## src/rtl/heater_sequencer.sv

```systemverilog
// Heater enable sequencer: staggers enable rises to limit inrush and recovers
// heater errors with timed err_clear pulses, latching a fault after RETRY_MAX recoveries.
module heater_sequencer #(
  parameter int N            = 16,
  parameter int STEP_CYCLES  = 1024,
  parameter int CLEAR_CYCLES = 4,
  parameter int RETRY_MAX    = 3
) (
  input  logic                   clk,
  input  logic                   rst,
  input  logic [N-1:0]           req_enable,
  input  logic [N-1:0]           heater_error,
  input  logic                   sticky_clr,
  output logic [N-1:0]           heater_enable,
  output logic [N-1:0]           heater_err_clear,
  output logic [N-1:0]           fault,
  output logic [N-1:0]           error_sticky,
  output logic [$clog2(N+1)-1:0] active_count,
  output logic                   busy
);

  localparam int TMAX = (STEP_CYCLES > CLEAR_CYCLES) ? STEP_CYCLES : CLEAR_CYCLES;
  localparam int TW   = (TMAX > 1) ? $clog2(TMAX) : 1;
  localparam int RW   = $clog2(RETRY_MAX + 1);
  localparam int IW   = (N > 1) ? $clog2(N) : 1;
  localparam int CW   = $clog2(N + 1);

  typedef enum logic       {R_IDLE, R_WAIT} ramp_t;
  typedef enum logic [1:0] {C_IDLE, C_PULSE, C_DONE} clr_t;

  ramp_t          ramp_state;
  clr_t           clr_state;
  logic [TW-1:0]  ramp_timer;
  logic [TW-1:0]  clr_timer;
  logic [IW-1:0]  clr_idx;
  logic [N-1:0]   clr_pend;
  logic [RW-1:0]  retry [N];

  logic [N-1:0]   eligible;
  logic           ramp_any;
  logic [IW-1:0]  ramp_k;
  logic           pend_any;
  logic [IW-1:0]  pend_k;
  logic [CW-1:0]  en_count;
  logic           ramp_fire;
  logic [RW-1:0]  retry_next;

  always_comb begin
    eligible = req_enable & ~heater_enable & ~fault & ~clr_pend;
    ramp_any = 1'b0;
    ramp_k   = '0;
    pend_any = 1'b0;
    pend_k   = '0;
    en_count = '0;
    for (int unsigned i = 0; i < N; i++) begin
      if (eligible[i] && !ramp_any) begin
        ramp_any = 1'b1;
        ramp_k   = IW'(i);
      end
      if (clr_pend[i] && !pend_any) begin
        pend_any = 1'b1;
        pend_k   = IW'(i);
      end
      en_count = en_count + CW'(heater_enable[i]);
    end
    // An expiring R_WAIT issues the next rise directly, keeping rises exactly
    // STEP_CYCLES apart; with nothing eligible it drops back to R_IDLE.
    ramp_fire  = ramp_any && (ramp_state == R_IDLE || ramp_timer == '0);
    retry_next = (retry[clr_idx] < RW'(RETRY_MAX)) ? retry[clr_idx] + 1'b1 : retry[clr_idx];
  end

  assign busy = (ramp_state != R_IDLE) || (clr_state != C_IDLE);

  always_ff @(posedge clk) begin
    if (rst) begin
      heater_enable    <= '0;
      heater_err_clear <= '0;
      fault            <= '0;
      error_sticky     <= '0;
      active_count     <= '0;
      clr_pend         <= '0;
      ramp_state       <= R_IDLE;
      clr_state        <= C_IDLE;
      ramp_timer       <= '0;
      clr_timer        <= '0;
      clr_idx          <= '0;
      for (int unsigned i = 0; i < N; i++) retry[i] <= '0;
    end else begin
      error_sticky <= (error_sticky & ~{N{sticky_clr}}) | heater_error;
      active_count <= en_count;

      if (ramp_fire) begin
        ramp_state <= R_WAIT;
        ramp_timer <= TW'(STEP_CYCLES - 1);
        if (heater_error[ramp_k]) clr_pend[ramp_k] <= 1'b1;
        else                      heater_enable[ramp_k] <= 1'b1;
      end else if (ramp_state == R_WAIT) begin
        if (ramp_timer == '0) ramp_state <= R_IDLE;
        else                  ramp_timer <= ramp_timer - 1'b1;
      end

      for (int unsigned i = 0; i < N; i++) begin
        if (heater_error[i] && heater_enable[i]) begin
          heater_enable[i] <= 1'b0;
          clr_pend[i]      <= 1'b1;
        end
        if (!req_enable[i]) begin
          heater_enable[i] <= 1'b0;
          fault[i]         <= 1'b0;
          retry[i]         <= '0;
        end
      end

      case (clr_state)
        C_IDLE: if (pend_any) begin
          clr_idx          <= pend_k;
          clr_timer        <= TW'(CLEAR_CYCLES - 1);
          heater_err_clear <= N'(1) << pend_k;
          clr_state        <= C_PULSE;
        end
        C_PULSE: begin
          if (clr_timer == '0) begin
            heater_err_clear <= '0;
            clr_state        <= C_DONE;
          end else begin
            clr_timer <= clr_timer - 1'b1;
          end
        end
        C_DONE: begin
          clr_pend[clr_idx] <= 1'b0;
          if (req_enable[clr_idx]) begin
            retry[clr_idx] <= retry_next;
            if (retry_next == RW'(RETRY_MAX)) fault[clr_idx] <= 1'b1;
          end
          clr_state <= C_IDLE;
        end
        default: clr_state <= C_IDLE;
      endcase
    end
  end

endmodule
```

## config.mk

```make
export PLATFORM = ihp-sg13g2
export DESIGN_NAME = heater_sequencer
export DESIGN_NICKNAME = d
export VERILOG_FILES = /design/src/rtl/heater_sequencer.sv
export SDC_FILE = /design/constraint.sdc
export NUM_CORES = 1
export LEC_CHECK = 0
export ABC_CLOCK_PERIOD_IN_PS = 3430
export BUFFER_PORTS_ARGS = -buffer_cell sg13g2_buf_2
export CAP_MARGIN = 20
export CORE_MARGIN = 20
export CORE_UTILIZATION = 30
export CTS_CLUSTER_DIAMETER = 120
export DETAILED_ROUTE_END_ITERATION = 10
export GPL_TIMING_DRIVEN = 0
export SLEW_MARGIN = 20
export SYNTH_ARGS = -nofsm -noshare
export SYNTH_HDL_FRONTEND = slang
export SYNTH_SLANG_ARGS = --single-unit
```

## constraint.sdc

```tcl
create_clock -name clk -period 3.43 [get_ports clk]
set_input_delay 0.686 -clock clk [delete_from_list [all_inputs] [get_ports clk]]
set_output_delay 0.686 -clock clk [all_outputs]
set_load 0.005 [all_outputs]
```

Yosys cells after proc, flatten, opt, wreduce, memory -nomap -nowiden
Memory sizes are Yosys's and may differ from the RTL's. A register that Yosys moved wholly into a read port is not among the register bits.
Cells that the tools add are included.
- $add $sub $neg: 18
- magnitude comparators: 5
- equality and inequality tests: 7
- shifts and indexed selects: 1
- multiplexer cells: 228
- bitwise gates (word level): 48
- reduce and logical (&&, ||, !) cells: 109
- operator list (cell ; count):
    1-bit 2-to-1 mux ; 159
    16-bit 2-to-1 mux ; 8
    4-bit 2-to-1 mux ; 29
    16-bit bitwise AND ; 5
    16-bit inverter ; 5
    16-bit bitwise OR ; 4
    5-bit by 1-bit adder with 5-bit output ; 11
    10-bit 2-to-1 mux ; 5
    1-bit logical AND ; 49
    3-bit OR reduction ; 16
    2-bit 2-to-1 mux ; 20
    16-bit one-hot mux with 2 select lines ; 1
    1-bit logical NOT ; 30
    10-bit logical NOT ; 2
    10-bit one-hot mux with 2 select lines ; 1
    10-bit by 1-bit subtractor with 10-bit output, second input constant ; 2
    1-bit inverter ; 18
    1-bit bitwise OR ; 16
    1-bit by 4-bit left shift with 16-bit output, first input constant ; 1
    4-bit by 5-bit less-than comparator with 1-bit output, second input constant ; 2
    1-bit binary-select mux with 4-bit select ; 2
    1-bit demux with 4-bit select ; 2
    4-bit by 1-bit >= comparator with 1-bit output, second input constant ; 2
    2-bit inequality test, second input constant ; 4
    other kinds (14) ; 22
- bits in registers: 112
- bits in writable memories: 32
- input bits: 35
- output and inout bits: 70
- logic and storage cells: 443
- memories: 1
- memory list (memory ; depth ; width ; rd ports ; clocked after Yosys merged registers in ; wr ports ; RTL line ; source):
    retry ; 16 ; 2 ; 1 ; 1 ; 17 ; 37 ; logic [RW-1:0] retry [N];

Logic depth before layout (Yosys ltp)
Gate-level depths: netlist (run 1).
- word-level depth: 61
- mapped depth: 15
- gate-level depth less buffers: 10

Least setup slack after synthesis (run 1)
Ideal clock, no wire load.
- kind: input-to-reg
- start point: input port req_enable[3]
- end point: register heater_enable[11]
- setup time: 0.117 ns
- arrival time: 2.181 ns
- data required time: 3.313 ns
- path slack: 1.132 ns
- stages on the path: 13
- path buffers: 3
- path through: nor2b_1 > a22oi_1 > nor2b_1 > and3_1 > buf_2 > a22oi_1 > and2_2 > mux4_1 > and3_1 > a221oi_1 > buf_4 > buf_16 > a21o_1
- cells in the longest elaborated chain, start to end: 46
- elaborated cells on any way between the ends: 65
- those cells by class: order compare: 2; mux: 30; bitwise: 5; reduce/logical: 28
- ends and longest elaborated chain (element ; RTL line ; source):
    start, declared ; 11 ; input logic [N-1:0] req_enable,
    16-bit bitwise AND (*) (3 in series) ; 49 ; eligible = req_enable & ~heater_enable & ~fault & ~clr_pend;
    1-bit logical AND (*) ; 56 ; if (eligible[i] && !ramp_any) begin
    1-bit 2-to-1 mux ; 56 ;
    1-bit logical NOT ; 56 ;
    1-bit logical AND ; 56 ;
    1-bit 2-to-1 mux ; 56 ;
    1-bit logical NOT ; 56 ;
    1-bit logical AND ; 56 ;
    [... 28 more ...] ; n/a ;
    1-bit logical NOT ; 56 ;
    1-bit logical AND ; 56 ;
    4-bit 2-to-1 mux ; 56 ;
    4-bit by 5-bit less-than comparator with 1-bit output (implied by the code) / 4-bit by 1-bit >= comparator with 1-bit output (equally long branches) ; 96 ; else heater_enable[ramp_k] <= 1'b1;
    1-bit logical AND (implied by the code) ; 96 ;
    1-bit 2-to-1 mux (implied by the code) ; 96 ;
    1-bit demux with 4-bit select ; 96 ;
    16-bit bitwise OR (no line) ; n/a ;
    end signal, assigned by index ; 96 ;
    end signal, assigned by index ; 104 ; heater_enable[i] <= 1'b0;
    end signal, assigned by index ; 108 ; heater_enable[i] <= 1'b0;
    end, declared ; 14 ; output logic [N-1:0] heater_enable,
Mark *: on every way between the ends. The rest lies on a longest branch, timed or not. The select of a mux whose other input is x is not followed.
A chain may end at the register's enable or synchronous reset.

Worst setup path after layout (run 1)
- start point: input port req_enable[0]
- end point: register heater_enable[14]
- cells in the longest elaborated chain, start to end: 54
- elaborated cells on any way between the ends: 75
- those cells by class: order compare: 2; mux: 35; bitwise: 5; reduce/logical: 33
- ends and longest elaborated chain (element ; RTL line):
    16-bit bitwise AND (*) (3 in series) ; 49
    1-bit 2-to-1 mux (*) ; 56
    1-bit logical NOT ; 56
    1-bit logical AND ; 56
    1-bit 2-to-1 mux ; 56
    1-bit logical NOT ; 56
    1-bit logical AND ; 56
    1-bit 2-to-1 mux ; 56
    [... 36 more ...] ; n/a
    1-bit logical NOT ; 56
    1-bit logical AND ; 56
    4-bit 2-to-1 mux ; 56
    4-bit by 5-bit less-than comparator with 1-bit output (implied by the code) / 4-bit by 1-bit >= comparator with 1-bit output (equally long branches) ; 96
    1-bit logical AND (implied by the code) ; 96
    1-bit 2-to-1 mux (implied by the code) ; 96
    1-bit demux with 4-bit select ; 96
    16-bit bitwise OR (no line) ; n/a
Marks and branches as above.

==> qor.csv, run 1 <==
metric,value,unit
Synth area leaders,"dfrbpq_1, a21oi_1, o21ai_1, mux4_1, nand2_1",
Pre-antenna DRT Iters,5,
max-cap violations,0,
Vias/cell,6.18,
maximum number of pins on one net before global-route repair,17,
ANT cells,0,
Filler Cell Count,3328,
sw frac,20.5,%
Post-Syn Instances,1004,
post-synthesis sequential element count,148,
Remaining DRCs,0,
Netlist Area Pre-Place,15900,µm²
number of library cell types mapped by synthesis,41,
RSZ-0062 raised after global routing,false,
Die Height,270,µm
TritonCTS Buffers,49,
All-Layer GR Usage,7.85,%
Seq pwr share,47.9,%
Critical Path Fanout Max,8,
Tcrit/Tclk final,82.9,%
Internal Dissipation,0.00407,W
Design Power,0.00512,W
CTS H-tree lvls,5,
tap cells,0,
Metal4 wire length,1.89,mm
Post-Route WL,43.4,mm
Clock transition at path regs,0.03,ns
CP Launch Type,input port,
Critical Path AT,3.10,ns
ys flop type,dfrbpq_1,
final net count,1379,
Clock Power Share,40.2,%
pins over their fanout limit,1,
Overflow after GRT,0,
Final HPWL DP,35.3,mm
Final Max Slew Viols,0,
Min-Delay Path Class,reg2reg,
hold buffers post-CTS,0,
Routed Metal2 length,21.5,mm
Required @ worst endpoint,3.69,ns
Final Util,37.9,%
root buf cell,buf_8,
post-synth top area share,45.7,%
r2r worst-path depth,14,
leakage power total,2120,nW
pwr dens,260,nW/µm²
core box area,52000,µm²
Sink Count,148,
"commonest non-fill, non-tap cells in the layout","dfrbpq_1, tiehi, buf_2, a21oi_1, buf_1",
Final ANT Viol Nets,0,
register area,7250,µm²
max_slew headroom,80.5,%
Slew @ Worst Pin,0.488,ns
I/O pins,105,
initial antenna violation count,0,
CTS tree,done,
Hold Path Depth,2,
Final Critical Period,2.84,ns
Initial Util,30.5,%
multi-input logic area,7470,µm²
Die W,270,µm
CTS resizes,0,
CTS max path bufs,3,
final setup TNS,0,ns
post-CTS setup buffer count,0,
Synth Warn #,1,
Metal3 wire len,20.0,mm
IO Port Bufs,104,
DR iter-0 viols,591,
wire per inst,32.1,µm
Final Setup Violations,0,
vias in the first global route,8326,
Site Rows,60,
switching pwr,0.00105,W
CP Class,in2reg,
Setup Skew,0.0157,ns
Die ar.,72800,µm²
Synth-to-Final Area Change,24.3,%
routed vias,8361,
Fin. Hold Viols,0,
violated checks,fanout limit,
synthesized area per cell,15.8,µm²
global-route wire length before repair,63.6,mm
Skew-Pair Late Insertion Delay,0.38,ns
layout cell share with drive strength beyond 1,14.9,%
Comb power frac,11.9,%
max frequency,0.352,GHz
endpoint class of the critical path,register,
maximum vdd drop,3.55,mV
status,"complete, but fails checks",
post-synthesis sequential area ratio,45.7,%
gpl congestion,0.528,
cell taking the most area after synthesis,dfrbpq_1,
==> Yosys cell counts (4+ instances only) <==
cell type and instances:
nor2b_1 42, nand3_1 35, nand3b_1 20, nand2_1 84, and3_1 9, a21o_1 30, o21ai_1 84, a221oi_1 14
nand2b_1 30, xnor2_1 17, buf_1 47, dfrbpq_1 148, nor2_1 74, or2_1 15, a22oi_1 21, buf_2 11
inv_1 47, mux4_1 16, nand4_1 7, and2_1 33, buf_4 9, a21oi_1 113, nor3_1 38, a21oi_2 5
buf_8 9, nor4_2 5, xor2_1 4, nor4_1 14
==> final timing paths <==
check | from | endpoint | slack [ns]
worst min-delay path | retry[11][0] | retry[11][0] | 0.29
worst min register to register | retry[11][0] | retry[11][0] | 0.29
worst max-delay path | req_enable[0] | heater_enable[14] | 0.59
worst max register to register | heater_enable[14] | heater_enable[14] | 0.68
==> logic make-up after synthesis <==
| family | share of synthesized area [%] |
|---|---|
| buffers and inverters | 7.13 |
| other | 0.0458 |
| AOI/OAI and AO/OA | 16.9 |
| xor gates and xnor gates | 1.92 |
| DFF | 45.7 |
| muxes | 4.19 |
| and+or+nand+nor | 24.1 |
==> layer usage <==
layer / GRT usage, % / vias to the layer above / part of all wire [%]
Metal1: - / 4172 / -
Metal2: 19.1 / 3893 / 49
Metal3: 12.9 / 294 / 46
Metal4: 0.107 / 2 / 4.3
Metal5: 0 / - / 0.030
==> flip-flops by register name (all words and copies together) (netlist names), named ones only <==
| signal | flops |
|---|---|
| error_sticky | 16 |
| heater_enable | 16 |
| heater_err_clear | 16 |
| retry | 32 |
| clr_timer | 10 |
| active_count | 5 |
| ramp_state | 1 |
| fault | 16 |
| clr_pend | 16 |
| clr_idx | 4 |
| clr_state | 2 |
| ramp_timer | 10 |
==> worst max-delay path: stages <==
cell and delay (ns):
buf_2 0.08, nor2b_1 0.15, a22oi_1 0.09, buf_4 0.10
buf_1 0.14, nand4_1 0.08, buf_4 0.12, nor2_1 0.04
a22oi_1 0.18, and2_2 0.20, mux4_1 0.27, and3_1 0.11
a221oi_1 0.13, buf_4 0.19, buf_16 0.09, buf_1 0.26
a21o_1 0.18
==> area by class of cell <==
type	count	area share, %
multi-input combinational	730	37.9
sequential	148	36.8
clock buffer	49	7.63
timing repair buffer	142	6.19
tie	148	5.45
buffer	78	4.44
inverter	47	1.30
clock inverter	12	0.331
==> power by group through the flow <==
stage | registers, W | logic, W | clock network [W]
2_1_floorplan | 0.00246 | 0.000412 | 0
3_3_place_gp | 0.00247 | 0.000562 | 0
3_5_place_dp | 0.00247 | 0.000595 | 0
4_1_cts | 0.00245 | 0.000600 | 0.00207
5_1_grt | 0.00245 | 0.000664 | 0.00215
6_report | 0.00245 | 0.000611 | 0.00206
==> through the flow <==
stage | cell area (µm²) | std cells | hold WS [ns] | setup WS, ns
after detailed placement | 18100 | 1293 | 0.277 | 0.298
after floorplan | 16900 | 1151 | 0.262 | 1.13
after CTS | 19700 | 1354 | 0.283 | 0.698
final | 19700 | 1354 | 0.286 | 0.587
after global placement | 17900 | 1255 | 0.272 | 0.674
after global routing | 19700 | 1354 | 0.297 | 0.483
No activity file was read; power rests on OpenSTA's default activity.
==> inputs of run 2 (changes only) <==
--- a/config.mk
+++ b/config.mk
@@ -5,7 +5,7 @@
 export SDC_FILE = /design/constraint.sdc
 export NUM_CORES = 1
 export LEC_CHECK = 0
-export ABC_CLOCK_PERIOD_IN_PS = 3430
+export ABC_CLOCK_PERIOD_IN_PS = 2700
 export BUFFER_PORTS_ARGS = -buffer_cell sg13g2_buf_2
 export CAP_MARGIN = 20
 export CORE_MARGIN = 20
==> constraint.sdc (replaced) <==
create_clock -name clk -period 2.7 [get_ports clk]
set_input_delay 0.54 -clock clk [delete_from_list [all_inputs] [get_ports clk]]
set_output_delay 0.54 -clock clk [all_outputs]
set_load 0.005 [all_outputs]
==> run 2 against run 1 <==
The flow still finishes with violations (fanout limit); power rose by 27%; critical path depth fell by 3; sequential power up 27%; count of clock-buffer cells in the layout did not move; final cell count is 0.22% higher; combinational power increased by 27%; sequential cell count did not move; die area stayed put; largest power group unchanged.
==> qor.csv, run 2 (synthesis results as in run 1) <==
metric,value,unit
status,"complete, but fails checks",
IO Port Bufs,104,
root buf cell,buf_8,
Skew-Pair Late Insertion Delay,0.38,ns
global-route wire length before repair,63.6,mm
"delay-heaviest family, CP",buffers and inverters,
Overflow after GRT,0,
Final Util,37.9,%
Metal3 wire len,20.0,mm
hold buffers post-CTS,0,
Pre-antenna DRT Iters,5,
gpl congestion,0.528,
multi-input logic area,7470,µm²
grt Metal4 use,0.107,%
Fin. Hold Viols,0,
Final HPWL DP,35.3,mm
Setup Skew,0.0139,ns
CTS H-tree lvls,5,
initial antenna violation count,0,
Die W,270,µm
Die ar.,72800,µm²
RSZ-0062 raised after global routing,false,
layout cell share with drive strength beyond 1,15.1,%
Clock transition at path regs,0.03,ns
Metal2 Usage GRT,19.1,%
max frequency,0.394,GHz
CP Launch Type,register,
Required @ worst endpoint,2.96,ns
Critical Path AT,2.80,ns
wire per inst,32.0,µm
routed vias,8420,
tap cells,0,
maximum number of pins on one net before global-route repair,17,
TritonCTS Buffers,49,
Slew @ Worst Pin,0.456,ns
max FFs per register,32,
Routed Metal2 length,21.0,mm
register area,7250,µm²
Final Critical Period,2.54,ns
pwr dens,329,nW/µm²
Filler Cell Count,3328,
cell chain of the critical path,buf_8 -> buf_1 -> nor4_2 -> o21ai_1 -> nor2b_1 -> a22oi_1 -> and2_2 -> mux4_1 -> and3_1 -> a221oi_1 -> buf_4 -> buf_16 -> buf_2 -> a21o_1,
Critical Path Fanout Max,8,
GRT Max-Usage Layer,Metal2,
Remaining DRCs,0,
Initial Util,30.5,%
Final Setup Violations,0,
All-Layer GR Usage,7.85,%
leakage power total,2120,nW
post-route setup slack,0.163,ns
CP Class,reg2reg,
Biggest register,retry,
DR iter-0 viols,656,
pins over their fanout limit,1,
violated checks,fanout limit,
I/O pins,105,
ANT cells,0,
final net count,1382,
vias in the first global route,8326,
largest stage delay on the critical path,0.31,ns
Min-Delay Path Class,reg2reg,
endpoint class of the critical path,register,
"commonest non-fill, non-tap cells in the layout","dfrbpq_1, tiehi, buf_2, a21oi_1, buf_1",
CTS max path bufs,3,
Final Max Slew Viols,0,
Site Rows,60,
Design Power,0.00650,W
Synth-to-Final Area Change,24.5,%
Metal3 Use GR,12.9,%
Metal4 wire length,2.37,mm
Die Height,270,µm
pre-CTS setup slack,-0.286,ns
max-cap violations,0,
max_slew headroom,81.8,%
Post-Route WL,43.4,mm
core box area,52000,µm²
Buf/Inv on CP,5,
Vias/cell,6.20,
Final ANT Viol Nets,0,
CTS tree,done,
"slowest stage cell, crit path",nor4_2,
Tcrit/Tclk final,94.0,%
maximum vdd drop,4.50,mV
Sink Count,148,
-- run 2: layout make-up --
class,instances,area share [%]
Inverter,47,1.30
Multi-Input combinational cell,730,37.8
Sequential cell,148,36.7
Tie cell,148,5.44
Timing Repair Buffer,145,6.31
Buffer,78,4.43
Clock buffer,49,7.62
Clock inverter,12,0.331
-- run 2: where the power goes --
group | switching (W) | total [W] | internal (W)
registers | 0.0000387 | 0.00311 | 0.00307
clock network | 0.000840 | 0.00261 | 0.00177
logic | 0.000453 | 0.000777 | 0.000324
-- run 2: path summary, 6_finish.rpt --
path / start / endpoint / slack (ns) / depth (start not counted)
worst max register to register: heater_enable[14] / heater_enable[14] / 0.16 / 14
worst min-delay path: retry[11][0] / retry[11][0] / 0.29 / 2
worst max-delay path: heater_enable[14] / heater_enable[14] / 0.16 / 14
worst min register to register: retry[11][0] / retry[11][0] / 0.29 / 2
-- run 2: metal layers --
layer / vias up / share of wire (%)
Metal1: 4179 / -
Metal2: 3895 / 48
Metal3: 342 / 46
Metal4: 4 / 5.5
Metal5: - / 0.15
-- run 2: worst min-delay path, delay by kind of cell (launching register included) --
family	cells	cell delay (ns)
AO/OA/AOI/OAI	1	0.04
flip-flops	1	0.18
AND/OR/NAND/NOR	1	0.04
-- run 2: through the flow --
stage	cell area [µm²]	instances	setup TNS, ns	hold WS (ns)
2_1_floorplan	16900	1151	0	0.262
3_3_place_gp	17900	1255	0	0.272
3_5_place_dp	18100	1293	-5.51	0.277
4_1_cts	19700	1354	0	0.283
5_1_grt	19700	1357	0	0.297
6_report	19700	1357	0	0.286
-- run 2: timing repair --
action,CTS,global route
gates resized for setup,0,3
setup buffers,0,3
setup endpoints to repair,0,24
